## src/rtl/sdram_fifo_arbiter_pkg.sv

```systemverilog
// ---------------------------------------------------------------------------
// sdram_fifo_arbiter_pkg
// Shared configuration for the SDRAM FIFO arbiter slice.
//   `FIFO_WIDTH / `FIFO_DEPTH / `POINTER_WIDTH : async FIFO geometry
//       (defined here only if not already provided by the build).
//   CMD_*        : cmd_type encodings driven to the SDRAM command controller.
//   arb_state_t  : arbiter state encodings.
//   grant_t      : last-grant memory used by the round-robin build.
//   idx_width()  : ring index width, never narrower than one bit.
// ---------------------------------------------------------------------------
`ifndef FIFO_WIDTH
`define FIFO_WIDTH 16
`endif
`ifndef FIFO_DEPTH
`define FIFO_DEPTH 512
`endif
`ifndef POINTER_WIDTH
`define POINTER_WIDTH 10
`endif

package sdram_fifo_arbiter_pkg;

  localparam logic [1:0] CMD_NONE    = 2'd0;
  localparam logic [1:0] CMD_WRITE   = 2'd1;
  localparam logic [1:0] CMD_READ    = 2'd2;
  localparam logic [1:0] CMD_REFRESH = 2'd3;

  typedef enum logic [2:0] {
    ST_IDLE     = 3'd0,
    ST_REF_CMD  = 3'd1,
    ST_REF_WAIT = 3'd2,
    ST_WR_CMD   = 3'd3,
    ST_WR_DATA  = 3'd4,
    ST_RD_CMD   = 3'd5,
    ST_RD_DATA  = 3'd6
  } arb_state_t;

  typedef enum logic {
    GRANT_READ  = 1'b0,
    GRANT_WRITE = 1'b1
  } grant_t;

  // A ring of one burst still needs a one-bit index register.
  function automatic int idx_width(input int num_bursts);
    int w;
    w = $clog2(num_bursts);
    if (w < 1) begin
      w = 1;
    end else begin
      w = w;
    end
    return w;
  endfunction

endpackage

```

## src/rtl/sdram_burst_ring_ptr.sv

```systemverilog
// ---------------------------------------------------------------------------
// sdram_burst_ring_ptr
// Burst index for one direction of the SDRAM ring region, plus the word
// address of the burst it points at.
//   clk, rst : SDRAM clock, synchronous active-high reset (index -> 0)
//   adv_i    : advance one burst (wraps NUM_BURSTS-1 -> 0)
//   addr_o   : BASE_ADDR + idx*BURST_LEN, truncated to ADDR_WIDTH
// ---------------------------------------------------------------------------
module sdram_burst_ring_ptr
  import sdram_fifo_arbiter_pkg::*;
#(
  parameter int ADDR_WIDTH = 22,
  parameter int BURST_LEN  = 8,
  parameter int BASE_ADDR  = 0,
  parameter int NUM_BURSTS = 1024
) (
  input  logic                  clk,
  input  logic                  rst,
  input  logic                  adv_i,
  output logic [ADDR_WIDTH-1:0] addr_o
);

  localparam int IDX_W    = idx_width(NUM_BURSTS);
  localparam int BL_SHIFT = $clog2(BURST_LEN);

  logic [IDX_W-1:0] idx_q;
  logic [IDX_W-1:0] idx_d;

  // Next index: hold, step, or wrap at the end of the region.
  always_comb begin
    idx_d = idx_q;
    if (adv_i) begin
      if (idx_q == IDX_W'(NUM_BURSTS - 1)) begin
        idx_d = '0;
      end else begin
        idx_d = idx_q + IDX_W'(1);
      end
    end else begin
      idx_d = idx_q;
    end
  end

  // Index register.
  always_ff @(posedge clk) begin
    if (rst) begin
      idx_q <= '0;
    end else begin
      idx_q <= idx_d;
    end
  end

  // BURST_LEN is a power of two, so the multiply is a shift.
  assign addr_o = ADDR_WIDTH'(BASE_ADDR) + (ADDR_WIDTH'(idx_q) << BL_SHIFT);

endmodule

```

## src/rtl/sdram_fifo_arbiter.sv

```systemverilog
// ---------------------------------------------------------------------------
// sdram_fifo_arbiter
// Schedules write bursts (write FIFO -> SDRAM), read bursts (SDRAM -> read
// FIFO) and refreshes toward the SDRAM command controller, keeping a ring
// region in SDRAM with a write index, a read index and a fill count in bursts.
// Optional build macro: ARB_ROUND_ROBIN_EN -- alternate write/read on a tie
// (default build: write always beats read).
// Ports:
//   clk, rst                  SDRAM clock, synchronous active-high reset
//   wr_fifo_count/_empty/_ren write FIFO occupancy, empty flag, read strobe
//   rd_fifo_room/_wen         read FIFO free slots, write strobe
//   rd_enable                 user permits read-back bursts
//   ref_req                   refresh due (level, held until serviced)
//   cmd_req/_type/_addr/_ack  command handshake with the controller
//   wr_data_req, rd_data_vld  per-beat strobes from the controller
//   burst_done                pulse: current command finished
//   fill_bursts, busy         status
// ---------------------------------------------------------------------------
`ifndef POINTER_WIDTH
`define POINTER_WIDTH 10
`endif

module sdram_fifo_arbiter
  import sdram_fifo_arbiter_pkg::*;
#(
  parameter  int ADDR_WIDTH = 22,
  parameter  int BURST_LEN  = 8,
  parameter  int BASE_ADDR  = 0,
  parameter  int NUM_BURSTS = 1024,
  localparam int FILL_W     = $clog2(NUM_BURSTS) + 1
) (
  input  logic                      clk,
  input  logic                      rst,
  input  logic [`POINTER_WIDTH-1:0] wr_fifo_count,
  input  logic                      wr_fifo_empty,
  output logic                      wr_fifo_ren,
  input  logic [`POINTER_WIDTH-1:0] rd_fifo_room,
  output logic                      rd_fifo_wen,
  input  logic                      rd_enable,
  input  logic                      ref_req,
  output logic                      cmd_req,
  output logic [1:0]                cmd_type,
  output logic [ADDR_WIDTH-1:0]     cmd_addr,
  input  logic                      cmd_ack,
  input  logic                      wr_data_req,
  input  logic                      rd_data_vld,
  input  logic                      burst_done,
  output logic [FILL_W-1:0]         fill_bursts,
  output logic                      busy
);

  localparam int PW     = `POINTER_WIDTH;
  localparam int BEAT_W = $clog2(BURST_LEN) + 1;

  arb_state_t         state_q, state_d;
  logic [BEAT_W-1:0]  beat_q, beat_d;
  logic               done_seen_q, done_seen_d;
  logic [FILL_W-1:0]  fill_q, fill_d;
`ifdef ARB_ROUND_ROBIN_EN
  grant_t             last_grant_q, last_grant_d;
`endif

  logic                  wr_ok_s, rd_ok_s, data_done_s;
  logic                  wr_adv_s, rd_adv_s;
  logic [ADDR_WIDTH-1:0] wr_addr_s, rd_addr_s;

  sdram_burst_ring_ptr #(
    .ADDR_WIDTH(ADDR_WIDTH), .BURST_LEN(BURST_LEN),
    .BASE_ADDR(BASE_ADDR),   .NUM_BURSTS(NUM_BURSTS)
  ) u_wr_ptr (
    .clk(clk), .rst(rst), .adv_i(wr_adv_s), .addr_o(wr_addr_s)
  );

  sdram_burst_ring_ptr #(
    .ADDR_WIDTH(ADDR_WIDTH), .BURST_LEN(BURST_LEN),
    .BASE_ADDR(BASE_ADDR),   .NUM_BURSTS(NUM_BURSTS)
  ) u_rd_ptr (
    .clk(clk), .rst(rst), .adv_i(rd_adv_s), .addr_o(rd_addr_s)
  );

  assign wr_ok_s = (wr_fifo_count >= PW'(BURST_LEN)) && !wr_fifo_empty &&
                   (fill_q < FILL_W'(NUM_BURSTS));
  assign rd_ok_s = rd_enable && (fill_q != '0) && (rd_fifo_room >= PW'(BURST_LEN));

  // A burst may retire only after all beats moved and burst_done was seen
  // (latched earlier or arriving this cycle).
  assign data_done_s = (beat_q == BEAT_W'(BURST_LEN)) && (done_seen_q || burst_done);

  // Next-state, bookkeeping and command/strobe outputs.
  always_comb begin
    state_d     = state_q;
    beat_d      = beat_q;
    done_seen_d = done_seen_q;
    fill_d      = fill_q;
    wr_adv_s    = 1'b0;
    rd_adv_s    = 1'b0;
    wr_fifo_ren = 1'b0;
    rd_fifo_wen = 1'b0;
    cmd_req     = 1'b0;
    cmd_type    = CMD_NONE;
    cmd_addr    = '0;
`ifdef ARB_ROUND_ROBIN_EN
    last_grant_d = last_grant_q;
`endif
    case (state_q)
      ST_IDLE: begin
        beat_d      = '0;
        done_seen_d = 1'b0;
        if (ref_req) begin
          state_d = ST_REF_CMD;
        end else if (wr_ok_s && rd_ok_s) begin
`ifdef ARB_ROUND_ROBIN_EN
          if (last_grant_q == GRANT_READ) begin
            state_d      = ST_WR_CMD;
            last_grant_d = GRANT_WRITE;
          end else begin
            state_d      = ST_RD_CMD;
            last_grant_d = GRANT_READ;
          end
`else
          state_d = ST_WR_CMD;
`endif
        end else if (wr_ok_s) begin
          state_d = ST_WR_CMD;
`ifdef ARB_ROUND_ROBIN_EN
          last_grant_d = GRANT_WRITE;
`endif
        end else if (rd_ok_s) begin
          state_d = ST_RD_CMD;
`ifdef ARB_ROUND_ROBIN_EN
          last_grant_d = GRANT_READ;
`endif
        end else begin
          state_d = ST_IDLE;
        end
      end
      ST_REF_CMD: begin
        cmd_req  = 1'b1;
        cmd_type = CMD_REFRESH;
        if (cmd_ack) state_d = ST_REF_WAIT;
        else         state_d = ST_REF_CMD;
      end
      ST_REF_WAIT: begin
        if (burst_done) state_d = ST_IDLE;
        else            state_d = ST_REF_WAIT;
      end
      ST_WR_CMD: begin
        cmd_req  = 1'b1;
        cmd_type = CMD_WRITE;
        cmd_addr = wr_addr_s;
        if (cmd_ack) state_d = ST_WR_DATA;
        else         state_d = ST_WR_CMD;
      end
      ST_WR_DATA: begin
        wr_fifo_ren = wr_data_req && (beat_q < BEAT_W'(BURST_LEN));
        if (wr_fifo_ren) beat_d = beat_q + BEAT_W'(1);
        else             beat_d = beat_q;
        done_seen_d = done_seen_q || burst_done;
        if (data_done_s) begin
          state_d  = ST_IDLE;
          wr_adv_s = 1'b1;
          fill_d   = fill_q + FILL_W'(1);
        end else begin
          state_d = ST_WR_DATA;
        end
      end
      ST_RD_CMD: begin
        cmd_req  = 1'b1;
        cmd_type = CMD_READ;
        cmd_addr = rd_addr_s;
        if (cmd_ack) state_d = ST_RD_DATA;
        else         state_d = ST_RD_CMD;
      end
      ST_RD_DATA: begin
        rd_fifo_wen = rd_data_vld && (beat_q < BEAT_W'(BURST_LEN));
        if (rd_fifo_wen) beat_d = beat_q + BEAT_W'(1);
        else             beat_d = beat_q;
        done_seen_d = done_seen_q || burst_done;
        if (data_done_s) begin
          state_d  = ST_IDLE;
          rd_adv_s = 1'b1;
          fill_d   = fill_q - FILL_W'(1);
        end else begin
          state_d = ST_RD_DATA;
        end
      end
      default: begin
        state_d = ST_IDLE;
      end
    endcase
  end

  // State and bookkeeping registers; reset abandons any burst in flight.
  always_ff @(posedge clk) begin
    if (rst) begin
      state_q     <= ST_IDLE;
      beat_q      <= '0;
      done_seen_q <= 1'b0;
      fill_q      <= '0;
`ifdef ARB_ROUND_ROBIN_EN
      last_grant_q <= GRANT_READ;
`endif
    end else begin
      state_q     <= state_d;
      beat_q      <= beat_d;
      done_seen_q <= done_seen_d;
      fill_q      <= fill_d;
`ifdef ARB_ROUND_ROBIN_EN
      last_grant_q <= last_grant_d;
`endif
    end
  end

  assign fill_bursts = fill_q;
  assign busy        = (state_q != ST_IDLE);

endmodule

```

## config.mk

```make
export PLATFORM = ihp-sg13g2
export DESIGN_NAME = sdram_fifo_arbiter
export DESIGN_NICKNAME = d
export VERILOG_FILES = /design/src/rtl/sdram_fifo_arbiter_pkg.sv /design/src/rtl/sdram_burst_ring_ptr.sv /design/src/rtl/sdram_fifo_arbiter.sv
export SDC_FILE = /design/constraint.sdc
export NUM_CORES = 1
export LEC_CHECK = 0
export BUFFER_PORTS_ARGS = -buffer_cell sg13g2_buf_1
export CORE_ASPECT_RATIO = 1.4
export CORE_MARGIN = 20
export CORE_UTILIZATION = 40
export CTS_CLUSTER_DIAMETER = 100
export DETAILED_ROUTE_END_ITERATION = 10
export HOLD_SLACK_MARGIN = 0.06
export PLACE_DENSITY_LB_ADDON = 0.2
export SKIP_CTS_REPAIR_TIMING = 1
export SYNTH_ARGS = -nofsm -noshare
export SYNTH_HDL_FRONTEND = slang
export SYNTH_HIERARCHICAL = 1
export SYNTH_SLANG_ARGS = --single-unit
export TNS_END_PERCENT = 100
```

## constraint.sdc

```tcl
create_clock -name clk -period 2 [get_ports clk]
set_input_delay 0.1 -clock clk [delete_from_list [all_inputs] [get_ports clk]]
set_output_delay 0.1 -clock clk [all_outputs]
set_load 0.005 [all_outputs]
```

-- After elaboration in Yosys (flattened, before gate mapping)
Index checks and enable logic that the tools add are counted.
- ROM bits: 0
- word-level logic and storage cells: 76
- bits in latches: 0
- input bits: 29
- output and inout port bits: 39
- memories kept: 0
- bits in registers: 39
- bits in writable memories: 0
- $add $sub $neg: 5
- reductions and logical operators: 20
- order comparisons: 4
- shifts and indexed selects: 0
- div/mod/pow operators: 0
- multiplexer cells: 28
- equality and inequality tests: 13
- multipliers: 0
- bitwise operators: 0
- operators by type and width (kind ; count):
    one-hot mux 13 bit (2 select lines) ; 1
    2-to-1 mux 11 bit ; 2
    one-hot mux 11 bit (2 select lines) ; 1
    2-to-1 mux 3 bit ; 7
    one-hot mux 3 bit (7 select lines) ; 1
    adder 10 x 1 -> 10 bit, second input constant ; 2
    == test 10 bit, second input constant ; 2
    greater-or-equal comparator 10 x 4 -> 1 bit, second input constant ; 2
    2-to-1 mux 10 bit ; 2
    one-hot mux 4 bit (3 select lines) ; 1
    adder 11 x 1 -> 11 bit, second input constant ; 1
    < comparator 11 bit, second input constant ; 1
    nonzero test 11 bit ; 1
    subtractor 11 x 1 -> 11 bit, second input constant ; 1
    == test 3 bit, second input constant ; 3
    logical AND 1 bit ; 8
    2-to-1 mux 4 bit ; 2
    inequality test 2 bit, second input constant ; 4
    == test 3 x 2 -> 1 bit, second input constant ; 2
    2-to-1 mux 1 bit ; 6
    2-to-1 mux 2 bit ; 3
    one-hot mux 2 bit (3 select lines) ; 1
    AND reduction 3 bit ; 2
    nonzero test 3 bit ; 2
    11 further kinds ; 12

-- Depth between registers and ports, before layout
Gate-level depths: netlist (run 1).
- depth after elaboration: 8
- mapped depth: 8
- gate-level depth less buffers: 6

-- Hierarchy
Netlist (run 1), hierarchy kept.
- modules (own cells, without submodules) (module ; cells an instance ; times used ; sequential area each (µm²) ; area each (µm²)):
    sdram_fifo_arbiter ; 224 ; 1 ; 930.8 ; 3018.2
    sdram_burst_ring_ptr ; 63 ; 2 ; 489.9 ; 996.1

-- Worst setup path before layout (run 1)
No wires, ideal clock.
- path type: register to register
- from: register state_q[2]
- to: register u_wr_ptr.idx_q[9]
- path buffers: 1
- library setup time: 0.122 ns
- period minus slack after synthesis: 1.468 ns
- arrival: 1.346 ns
- required time: 1.878 ns
- stages on the path, launching flop included: 8
- slack: 0.532 ns
- path through: dfrbpq_1 nor2b_2 nand4_1 buf_4 nor2_1 nand4_1 nor3_1 mux2_1
- word-level cells in the longest chain between the ends: 2
- RTL lines (element ; line ; text):
    from (decl) ; sdram_fifo_arbiter.sv:55 ; arb_state_t state_q, state_d;
    from (signal assigned) ; sdram_fifo_arbiter.sv:204 ; state_q <= state_d;
    == test 3 bit ; sdram_fifo_arbiter.sv:105 ; case (state_q)
    2-to-1 mux 1 bit ; sdram_fifo_arbiter.sv:105 ;
    net wr_adv_s ; sdram_fifo_arbiter.sv:64 ; logic wr_adv_s, rd_adv_s;
    to (signal assigned) ; sdram_burst_ring_ptr.sv:48 ; idx_q <= idx_d;
    to (decl) ; sdram_burst_ring_ptr.sv:26 ; logic [IDX_W-1:0] idx_q;
The timed path passes the listed nets, and every way through them passes these cells.
A chain may end at the register's enable or synchronous reset.

-- Worst setup path after layout (run 1)
- from: register state_q[0]
- to: output port cmd_addr[12]
- word-level cells in the longest chain between the ends: 2
- elaborated cells between the ends (all ways): 3
- classes of those cells: eq/ne: 2; mux: 1
- RTL lines (element ; line ; text):
    == test 3 bit or == test 3 x 2 -> 1 bit (tied branches) ; sdram_fifo_arbiter.sv:105 ;
    one-hot mux 13 bit (2 select lines) (*) ; sdram_fifo_arbiter.sv:105 ;
    to (decl) ; sdram_fifo_arbiter.sv:43 ; output logic [ADDR_WIDTH-1:0] cmd_addr,
Mark *: on every way between the ends. The rest lies on a longest branch, timed or not.

==> results_dict.tcl, run 1 <==
set metrics [dict create \
    fillCellCount 796 \
    grt.overflow.total 0 \
    syn_inst 350 \
    powerDensity_mw_per_mm2 269 \
    switching_share_pct 17.3 \
    min_period_ns 1.79 \
    cts_tree "done" \
    metal3WireLength_mm 3.81 \
    cp.arrival_ns 1.69 \
    via_per_inst 5.28 \
    reg2regPathDepth 6 \
    dieArea_mm2 0.0232 \
    p_clk_share_pct 22.6 \
    worst_setup_path_start_kind "register" \
    worst_pin_slew_ns 0.371 \
    grt_max_degree 9 \
    crit_type "register to output pin" \
    finClkSkew_ns 0.00701 \
    synth_area_leaders "dfrbpq_1 38%, nor2_1 5.5%, a22oi_1 5.4%, buf_1 4.6%, mux2_1 4.0%" \
    drv_fanout 0 \
    outcome "completed" \
    fin_ws_ns 0.207 \
    track_usage_pct 5.73 \
    p_switching_w 0.000265 \
    first_iter_violations 76 \
    final-instance-count-excl-fill 450 \
    final_cell_mix "74 x buf_1, 39 x dfrbpq_1, 39 x tiehi" \
    synth_area_leader_cell "dfrbpq_1" \
    fin_area_mm2 0.00571 \
    firstDrtPassIters 4 \
    grt_pass1_vias 2434 \
    hold_class "primary input to register" \
    die_w_um 135 \
    routed_wl_mm 9.28 \
    yosysSeqAreaShare_pct 38.1 \
    hold_viol_final 0 \
    num_antenna_cells 0 \
    wl_metal4_um 184 \
    cpMostUsedCell "buf_1" \
    core_mm2 0.0121 \
    power_leakage_nw 401 \
    relSlewSlack_pct 85.2 \
    combPwrFrac_pct 8.0 \
    wire_per_inst_um 20.6 \
    ys_types 37 \
    gp_congestion 0.495 \
    place_area_mm2 0.00558 \
    crit_required_ns 1.90 \
    clock_latency_ns 0.23 \
    preCtsSetupSlack_ns 0.340 \
    end_kind "output pin" \
    rsz0062_at_grt "no" \
    clockRootBuffer "buf_4" \
    period_share_pct 89.6 \
    metal2_length_mm 5.29 \
    port_buffers 49 \
    nets 480 \
    syn_to_final_growth_pct 14.0 \
    vdd_drop_max_mv 1.94 \
    finalSetupViolations 0 \
    syn_area_mm2 0.00501 \
    h-tree-depth 3 \
    dp_hpwl_mm 7.58 \
    cp_slowest_cell "nor3_1" \
    dp.cells 440 \
    core.rowCount 34 \
    synth-seq-cells 39 \
    ys_warn_count 5 \
    pin_count 68 \
    maxSlewViolCount 0 \
    setup_tns_ns 0 \
    p_int_w 0.00127 \
    final_common_cell "buf_1" \
    worstPathCellList "buf_1 > buf_1 > inv_1 > nor3_1 > buf_1 > a22oi_1 > inv_1 > buf_1" \
    clk_path_buf_depth 2 \
    fmax_ghz 0.558 \
    ant_nets 0 \
    synth_top_cell_area_share_pct 38.1 \
    cts.sinks 39 \
    avgSynthCellArea_um2 14.3 \
    hold_path_depth 4 \
    dieHeight_um 172 \
    num_tap_cells 0 \
    start_util_pct 41.4 \
    max-cap-violations 0 \
    antenna_found_initial 0 \
    max_stage_delay_ns 0.34 \
    cts_buffers 9 \
    path_max_fanout 8 \
    grt_pass1_wl_mm 15.0 \
    vias 2375 \
    clkSlewWorstSetupHoldPaths_ns 0.05 \
    drc 0 \
    drive_gt1_share_pct 5.11 \
    seqPwrFrac_pct 69.4 \
]
-- worst paths after layout --
kind,start,to,slack [ns]
max,state_q[0],cmd_addr[12],0.21
min reg2reg,done_seen_q,done_seen_q,0.33
max reg2reg,beat_q[3],u_rd_ptr/idx_q[9],0.33
min,rd_enable,state_q[0],0.14
-- layout make-up --
class                      instances  area, µm²  share of cell area [%]
sequential                        39       1910                    33.4
tie                               63        457                    8.00
clock buffer                       9        131                    2.29
timing repair buffer              75        546                    9.56
clock inverter                     1       5.44                  0.0953
inverter                          32        174                    3.05
multi-input combinational        231       2490                    43.6
-- cells by family after synthesis --
group,count (synthesis),synth area share (%)
AND/OR/NAND/NOR,140,27.0
buffers and inverters,75,11.5
AO/OA/AOI/OAI,60,12.9
flip-flops,39,38.1
XOR/XNOR,20,5.79
multiplexers,11,3.98
other,5,0.724
-- flip-flops by register name, indices dropped and copies added (netlist names) --
register and count:
u_rd_ptr/idx_q 10, beat_q 4, state_q 3, u_wr_ptr/idx_q 10, done_seen_q 1, fill_bursts 11
-- power groups by stage --
stage / Combinational [W] / Sequential (W) / Clock [W]
after detailed placement: 0.000120 / 0.00108 / 0
after floorplan: 0.0000994 / 0.00108 / 0
after global routing: 0.000141 / 0.00106 / 0.000388
after global placement: 0.000118 / 0.00108 / 0
after CTS: 0.000121 / 0.00106 / 0.000359
final: 0.000122 / 0.00106 / 0.000348
-- per-stage QoR --
step	hold slack (ns)	power [W]	utilization (%)
6_report	0.142	0.00153	47.3
5_1_grt	0.153	0.00159	47.3
4_1_cts	0.136	0.00154	47.3
3_5_place_dp	0.320	0.00120	46.1
3_3_place_gp	0.309	0.00120	46.1
2_1_floorplan	0.257	0.00118	-
-- metal layers --
layer   track usage, %  vias to the layer above  part of all wire [%]
Metal2            15.4                     1004                    57
Metal1               -                     1345                     -
Metal5               0                        -                     0
Metal3            8.42                       26                    41
Metal4               0                        0                   2.0
-- Yosys cell counts (all sizes together) --
cell	count
dfrbpq	39
or4	8
nand2b	4
mux2	11
xnor2	13
nor2	39
or3	3
xor2	7
a21o	4
nor3	12
and4	3
a22oi	25
buf	43
o21ai	9
a221oi	1
and3	3
nor4	5
tiehi	3
inv	32
and2	3
or2	2
nand2	9
nand3b	7
a21oi	21
nor2b	14
tielo	2
nand4	13
nand3	15
-- worst max-delay path: cells and delay by family (launching register included) --
kind                   cells  cell delay [ns]
buffers and inverters      6             0.82
and+or+nand+nor            1             0.34
DFF                        1             0.21
AOI/OAI and AO/OA          1             0.09
Note: power is estimated with default switching activity, not from simulation.
==> run 2: changes to the inputs <==
--- a/config.mk
+++ b/config.mk
@@ -12,5 +12,5 @@
 export CTS_CLUSTER_DIAMETER = 100
 export DETAILED_ROUTE_END_ITERATION = 10
-export HOLD_SLACK_MARGIN = 0.06
+export HOLD_SLACK_MARGIN = 0.02
 export PLACE_DENSITY_LB_ADDON = 0.2
 export SKIP_CTS_REPAIR_TIMING = 1
==> constraint.sdc (replaced) <==
create_clock -name clk -period 2 [get_ports clk]
set_input_delay 0.2 -clock clk [delete_from_list [all_inputs] [get_ports clk]]
set_output_delay 0.2 -clock clk [all_outputs]
set_load 0.005 [all_outputs]
==> results_dict.tcl, run 2 (same netlist as run 1, synthesis figures left out) <==
set metrics [dict create \
    outcome "completed" \
    hold_class "primary input to register" \
    path_max_fanout 8 \
    routed_wl_mm 9.37 \
    dieHeight_um 172 \
    start_util_pct 41.4 \
    powerDensity_mw_per_mm2 268 \
    max_stage_delay_ns 0.26 \
    drc 0 \
    pin_count 68 \
    num_tap_cells 0 \
    first_iter_violations 145 \
    syn_to_final_growth_pct 13.8 \
    dieArea_mm2 0.0232 \
    drv_fanout 0 \
    gp_congestion 0.495 \
    vdd_drop_max_mv 1.26 \
    worstPathCellList "buf_1 > buf_1 > and2_1 > buf_1 > a22oi_1 > inv_1 > buf_1" \
    dp.cells 439 \
    port_buffers 49 \
    rsz0062_at_grt "no" \
    largest_reg_flops 11 \
    final_cell_mix "74 x buf_1, 39 x dfrbpq_1, 39 x tiehi" \
    h-tree-depth 3 \
    final-instance-count-excl-fill 449 \
    clock_latency_ns 0.23 \
    cpMostUsedCell "buf_1" \
    drive_gt1_share_pct 4.90 \
    relSlewSlack_pct 88.0 \
    worst_setup_path_start_kind "register" \
    clockRootBuffer "buf_4" \
    worstHoldStart "rst" \
    max-cap-violations 0 \
    power_leakage_nw 407 \
    final_common_cell "buf_1" \
    period_share_pct 85.6 \
    crit_required_ns 1.80 \
    reg2regPathDepth 8 \
    firstDrtPassIters 4 \
    cp.buffers_inverters 5 \
    ant_nets 0 \
    cts.sinks 39 \
    wire_per_inst_um 20.9 \
    cpLargestDelayFamily "buffers and inverters" \
    core_mm2 0.0121 \
    r2r_slack_ns 0.34 \
    r2r_start "beat_q[3]" \
    hold_path_depth 2 \
    core.rowCount 34 \
    antenna_found_initial 0 \
    cts_tree "done" \
    dp_hpwl_mm 7.65 \
    crit_type "register to output pin" \
    grt_max_degree 9 \
    worst_pin_slew_ns 0.301 \
    clk_path_buf_depth 2 \
    clkSlewWorstSetupHoldPaths_ns 0.05 \
    num_antenna_cells 0 \
    grt.overflow.total 0 \
    finalSetupViolations 0 \
    grt_pass1_vias 2517 \
    maxSlewViolCount 0 \
    cts_buffers 9 \
    r2r_end "u_wr_ptr/idx_q[6]" \
    die_w_um 135 \
    cp.arrival_ns 1.51 \
    hold_end "u_wr_ptr/idx_q[4]" \
    end_kind "output pin" \
    min_period_ns 1.71 \
    nets 479 \
    fmax_ghz 0.584 \
    whs_ns 0.176 \
    setup_tns_ns 0 \
    cp_slowest_cell "dfrbpq_1" \
    grt_pass1_wl_mm 15.1 \
    track_usage_pct 5.82 \
    finClkSkew_ns 0.00563 \
    via_per_inst 5.38 \
    fillCellCount 775 \
    hold_viol_final 0 \
    vias 2417 \
]
## run 2: cell types whose count changed in the layout (fill, tap and decap cells not counted)
cell and delta:
buf_2 -1
## run 2: layout make-up
| type | instances | area, µm² | share of cell area (%) |
|---|---|---|---|
| flip-flops and latches | 39 | 1910 | 33.5 |
| multi-input cells | 231 | 2490 | 43.6 |
| repair buffers | 74 | 537 | 9.41 |
| tie cells | 63 | 457 | 8.02 |
| clock inverters | 1 | 5.44 | 0.0954 |
| clock buffers | 9 | 131 | 2.29 |
| inverters | 32 | 174 | 3.05 |
## run 2: worst register-to-register path, stage delays in order (launching register included)
cell and delay, ns:
dfrbpq_1 0.25, nor2b_1 0.16, nand4_1 0.17, buf_1 0.15, nor2_1 0.11, buf_1 0.14
and4_2 0.25, nand4_1 0.15, mux2_1 0.16
## run 2: through the flow
step           worst slack (ns)  cell area (µm²)  power (W)  utilization, %
6_report                  0.289             5700    0.00153            47.2
2_1_floorplan             0.532             5430    0.00118               -
3_3_place_gp              0.376             5570    0.00120            46.1
3_5_place_dp              0.350             5570    0.00120            46.1
5_1_grt                  0.0895             5700    0.00160            47.2
4_1_cts                   0.253             5700    0.00154            47.2
## run 2: how the worst max path moves through the flow
| stage | from | cells past startpoint | slack (ns) | to |
|---|---|---|---|---|
| finish | state_q[2] | 7 | 0.29 | cmd_addr[5] |
| global route | state_q[2] | 7 | 0.09 | cmd_addr[6] |
| CTS | state_q[2] | 7 | 0.25 | cmd_addr[5] |
| detailed placement | beat_q[3] | 8 | 0.35 | u_wr_ptr/idx_q[6] |
| global placement | beat_q[3] | 8 | 0.38 | u_wr_ptr/idx_q[6] |
| floorplan | state_q[2] | 7 | 0.53 | u_wr_ptr/idx_q[9] |
## run 2: report_power, final
group	internal, W	switching [W]	total [W]
Sequential	0.00106	0.00000762	0.00107
Combinational	0.0000413	0.0000772	0.000119
Clock	0.000166	0.000178	0.000345
Total	0.00127	0.000263	0.00153
## run 2: layer usage
| layer | GRT usage (%) | vias to the layer above | wire length [µm] |
|---|---|---|---|
| Metal5 | 0 | - | 3 |
| Metal4 | 0 | 2 | 56 |
| Metal3 | 8.37 | 21 | 3770 |
| Metal2 | 15.9 | 1047 | 5530 |
| Metal1 | - | 1347 | - |
==> run 3: changes to the inputs <==
ABC_AREA = 1   (was not set)
==> results_dict.tcl, run 3 <==
set metrics [dict create \
    maxSlewViolCount 0 \
    ys_warn_count 5 \
    nets 516 \
    setup_tns_ns 0 \
    max-cap-violations 0 \
    crit_required_ns 2.11 \
    h-tree-depth 3 \
    worstPathCellList "nor4_1 > inv_1 > nor2_1 > inv_1 > nor3_1 > nand2_2 > nor3_2 > nand3_1 > nor3_2 > nand2_2 > nand2b_2 > nor2b_2" \
    num_antenna_cells 0 \
    grt_pass1_wl_mm 14.5 \
    final_core_util_pct 48.6 \
    synth_area_leader_cell "dfrbpq_1" \
    max_stage_delay_ns 0.21 \
    rsz0062_at_grt "no" \
    syn_to_final_growth_pct 15.9 \
    avgSynthCellArea_um2 12.6 \
    cp_slowest_cell "dfrbpq_1" \
    grt_max_degree 9 \
    drv_fanout 0 \
    vias 2434 \
    first_iter_violations 78 \
    cp.arrival_ns 1.82 \
    finClkSkew_ns 0.00651 \
    path_max_fanout 5 \
    powerDensity_mw_per_mm2 268 \
    wl_metal4_um 174 \
    yosysMostFrequentCell "inv_1" \
    syn_area_mm2 0.00485 \
    final_common_cell "buf_1" \
    synth_top_cell_area_share_pct 39.4 \
    cts.sinks 39 \
    gp_congestion 0.494 \
    yosysSeqAreaShare_pct 39.4 \
    ys.flop_type "dfrbpq_1" \
    clockRootBuffer "buf_4" \
    worst_setup_path_start_kind "register" \
    ys_types 29 \
    clkSlewWorstSetupHoldPaths_ns 0.04 \
    r2r_slack_ns 0.29 \
    vdd_drop_max_mv 3.57 \
    syn_inst 385 \
    port_buffers 49 \
    finalSetupViolations 0 \
    firstDrtPassIters 4 \
    cp.buffers_inverters 2 \
    preCtsSetupSlack_ns 0.209 \
    num_tap_cells 0 \
    cts_tree "done" \
    period_share_pct 85.5 \
    end_kind "register" \
    outcome "completed" \
    power_w 0.00151 \
    hold_class "primary input to register" \
    core_mm2 0.0116 \
    dp_hpwl_mm 7.60 \
    dieArea_mm2 0.0227 \
    cpLargestDelayFamily "simple AND/OR/NAND/NOR gates" \
    synth_area_leaders "dfrbpq_1 39%, o21ai_1 8.8%, nand2_1 8.1%, inv_1 6.4%, buf_1 4.6%" \
    fin_area_mm2 0.00562 \
    grt.overflow.total 0 \
    worst_pin_slew_ns 0.266 \
    cts_buffers 9 \
    drc 0 \
    relSlewSlack_pct 89.4 \
    antenna_found_initial 0 \
    grt_pass1_vias 2377 \
    via_per_inst 5.01 \
    fin_ws_ns 0.291 \
    clk_path_buf_depth 2 \
    clock_latency_ns 0.23 \
    fmax_ghz 0.585 \
    drive_gt1_share_pct 7.20 \
    start_util_pct 42.0 \
    routed_wl_mm 9.12 \
    synth-seq-cells 39 \
    hold_viol_final 0 \
    die_w_um 133 \
    maxUsedRoutingLayer "Metal4" \
    largest_reg_flops 11 \
    min_period_ns 1.71 \
    metal3WireLength_mm 3.28 \
    crit_type "register to register" \
    pin_count 68 \
    track_usage_pct 5.76 \
    final_cell_mix "66 x buf_1, 58 x inv_1, 54 x nand2_1" \
    wire_per_inst_um 18.8 \
    metal2_length_mm 5.67 \
    core.rowCount 33 \
    ant_nets 0 \
    synth_common_cells "57 x inv_1, 54 x nand2_1, 47 x o21ai_1, 39 x dfrbpq_1, 31 x buf_1" \
    dieHeight_um 170 \
    power_leakage_nw 379 \
    place_area_mm2 0.00548 \
]
==> run 3: changes by cell type in the layout (fill, tap and decap cells not counted), moves of 25 or more <==
cell     change
inv_1       +25
nand2_1     +45
o21ai_1     +38
a22oi_1     -25
==> run 3: worst register-to-register path, stage by stage, from the launching register on <==
cell      delay (ns)
dfrbpq_1        0.21
nor4_1          0.16
inv_1           0.06
nor2_1          0.06
inv_1           0.04
nor3_1          0.21
nand2_2         0.12
nor3_2          0.13
nand3_1         0.21
nor3_2          0.19
nand2_2         0.09
nand2b_2        0.04
nor2b_2         0.09
==> run 3: path summary, 6_finish.rpt <==
check | from | end | depth (start not counted)
worst max-delay path | beat_q[0] | u_wr_ptr/idx_q[9] | 12
worst min register to register | done_seen_q | done_seen_q | 2
worst min-delay path | rst | fill_bursts[0] | 2
worst max register to register | beat_q[0] | u_wr_ptr/idx_q[9] | 12
==> run 3: layer usage <==
| metal | vias to the layer above | global-route usage, % |
|---|---|---|
| Metal5 | - | 0 |
| Metal4 | 0 | 0 |
| Metal3 | 40 | 7.40 |
| Metal2 | 1019 | 16.9 |
| Metal1 | 1375 | - |
==> run 3: where the power goes <==
| part | internal [W] | switching (W) |
|---|---|---|
| logic | 0.0000304 | 0.0000668 |
| clock network | 0.000166 | 0.000177 |
| registers | 0.00106 | 0.00000509 |
==> run 3: per-stage QoR <==
step                instances  hold WS [ns]
floorplan                 443         0.256
global placement          476         0.285
detailed placement        476         0.283
CTS                       486         0.169
global route              486         0.166
finish                    486         0.168
==> run 3: area by class of cell <==
class	count	area [µm²]
inverter	59	325
clock buffer	9	131
multi-input combinational	249	2310
timing repair buffer	66	479
fill	752	5930
sequential	39	1910
tie	63	457
clock inverter	1	5.44
==> run 3: kinds of logic (layout without fill, tap and decap cells) <==
kind of cell              count (synthesis)  in the layout  share of synthesized area [%]
and+or+nand+nor                         167            167                           30.6
DFF                                      39             39                           39.4
buffers and inverters                    92            135                           12.1
other                                     5             63                          0.749
AOI/OAI and AO/OA                        67             67                           12.6
xor gates and xnor gates                 15             15                           4.49
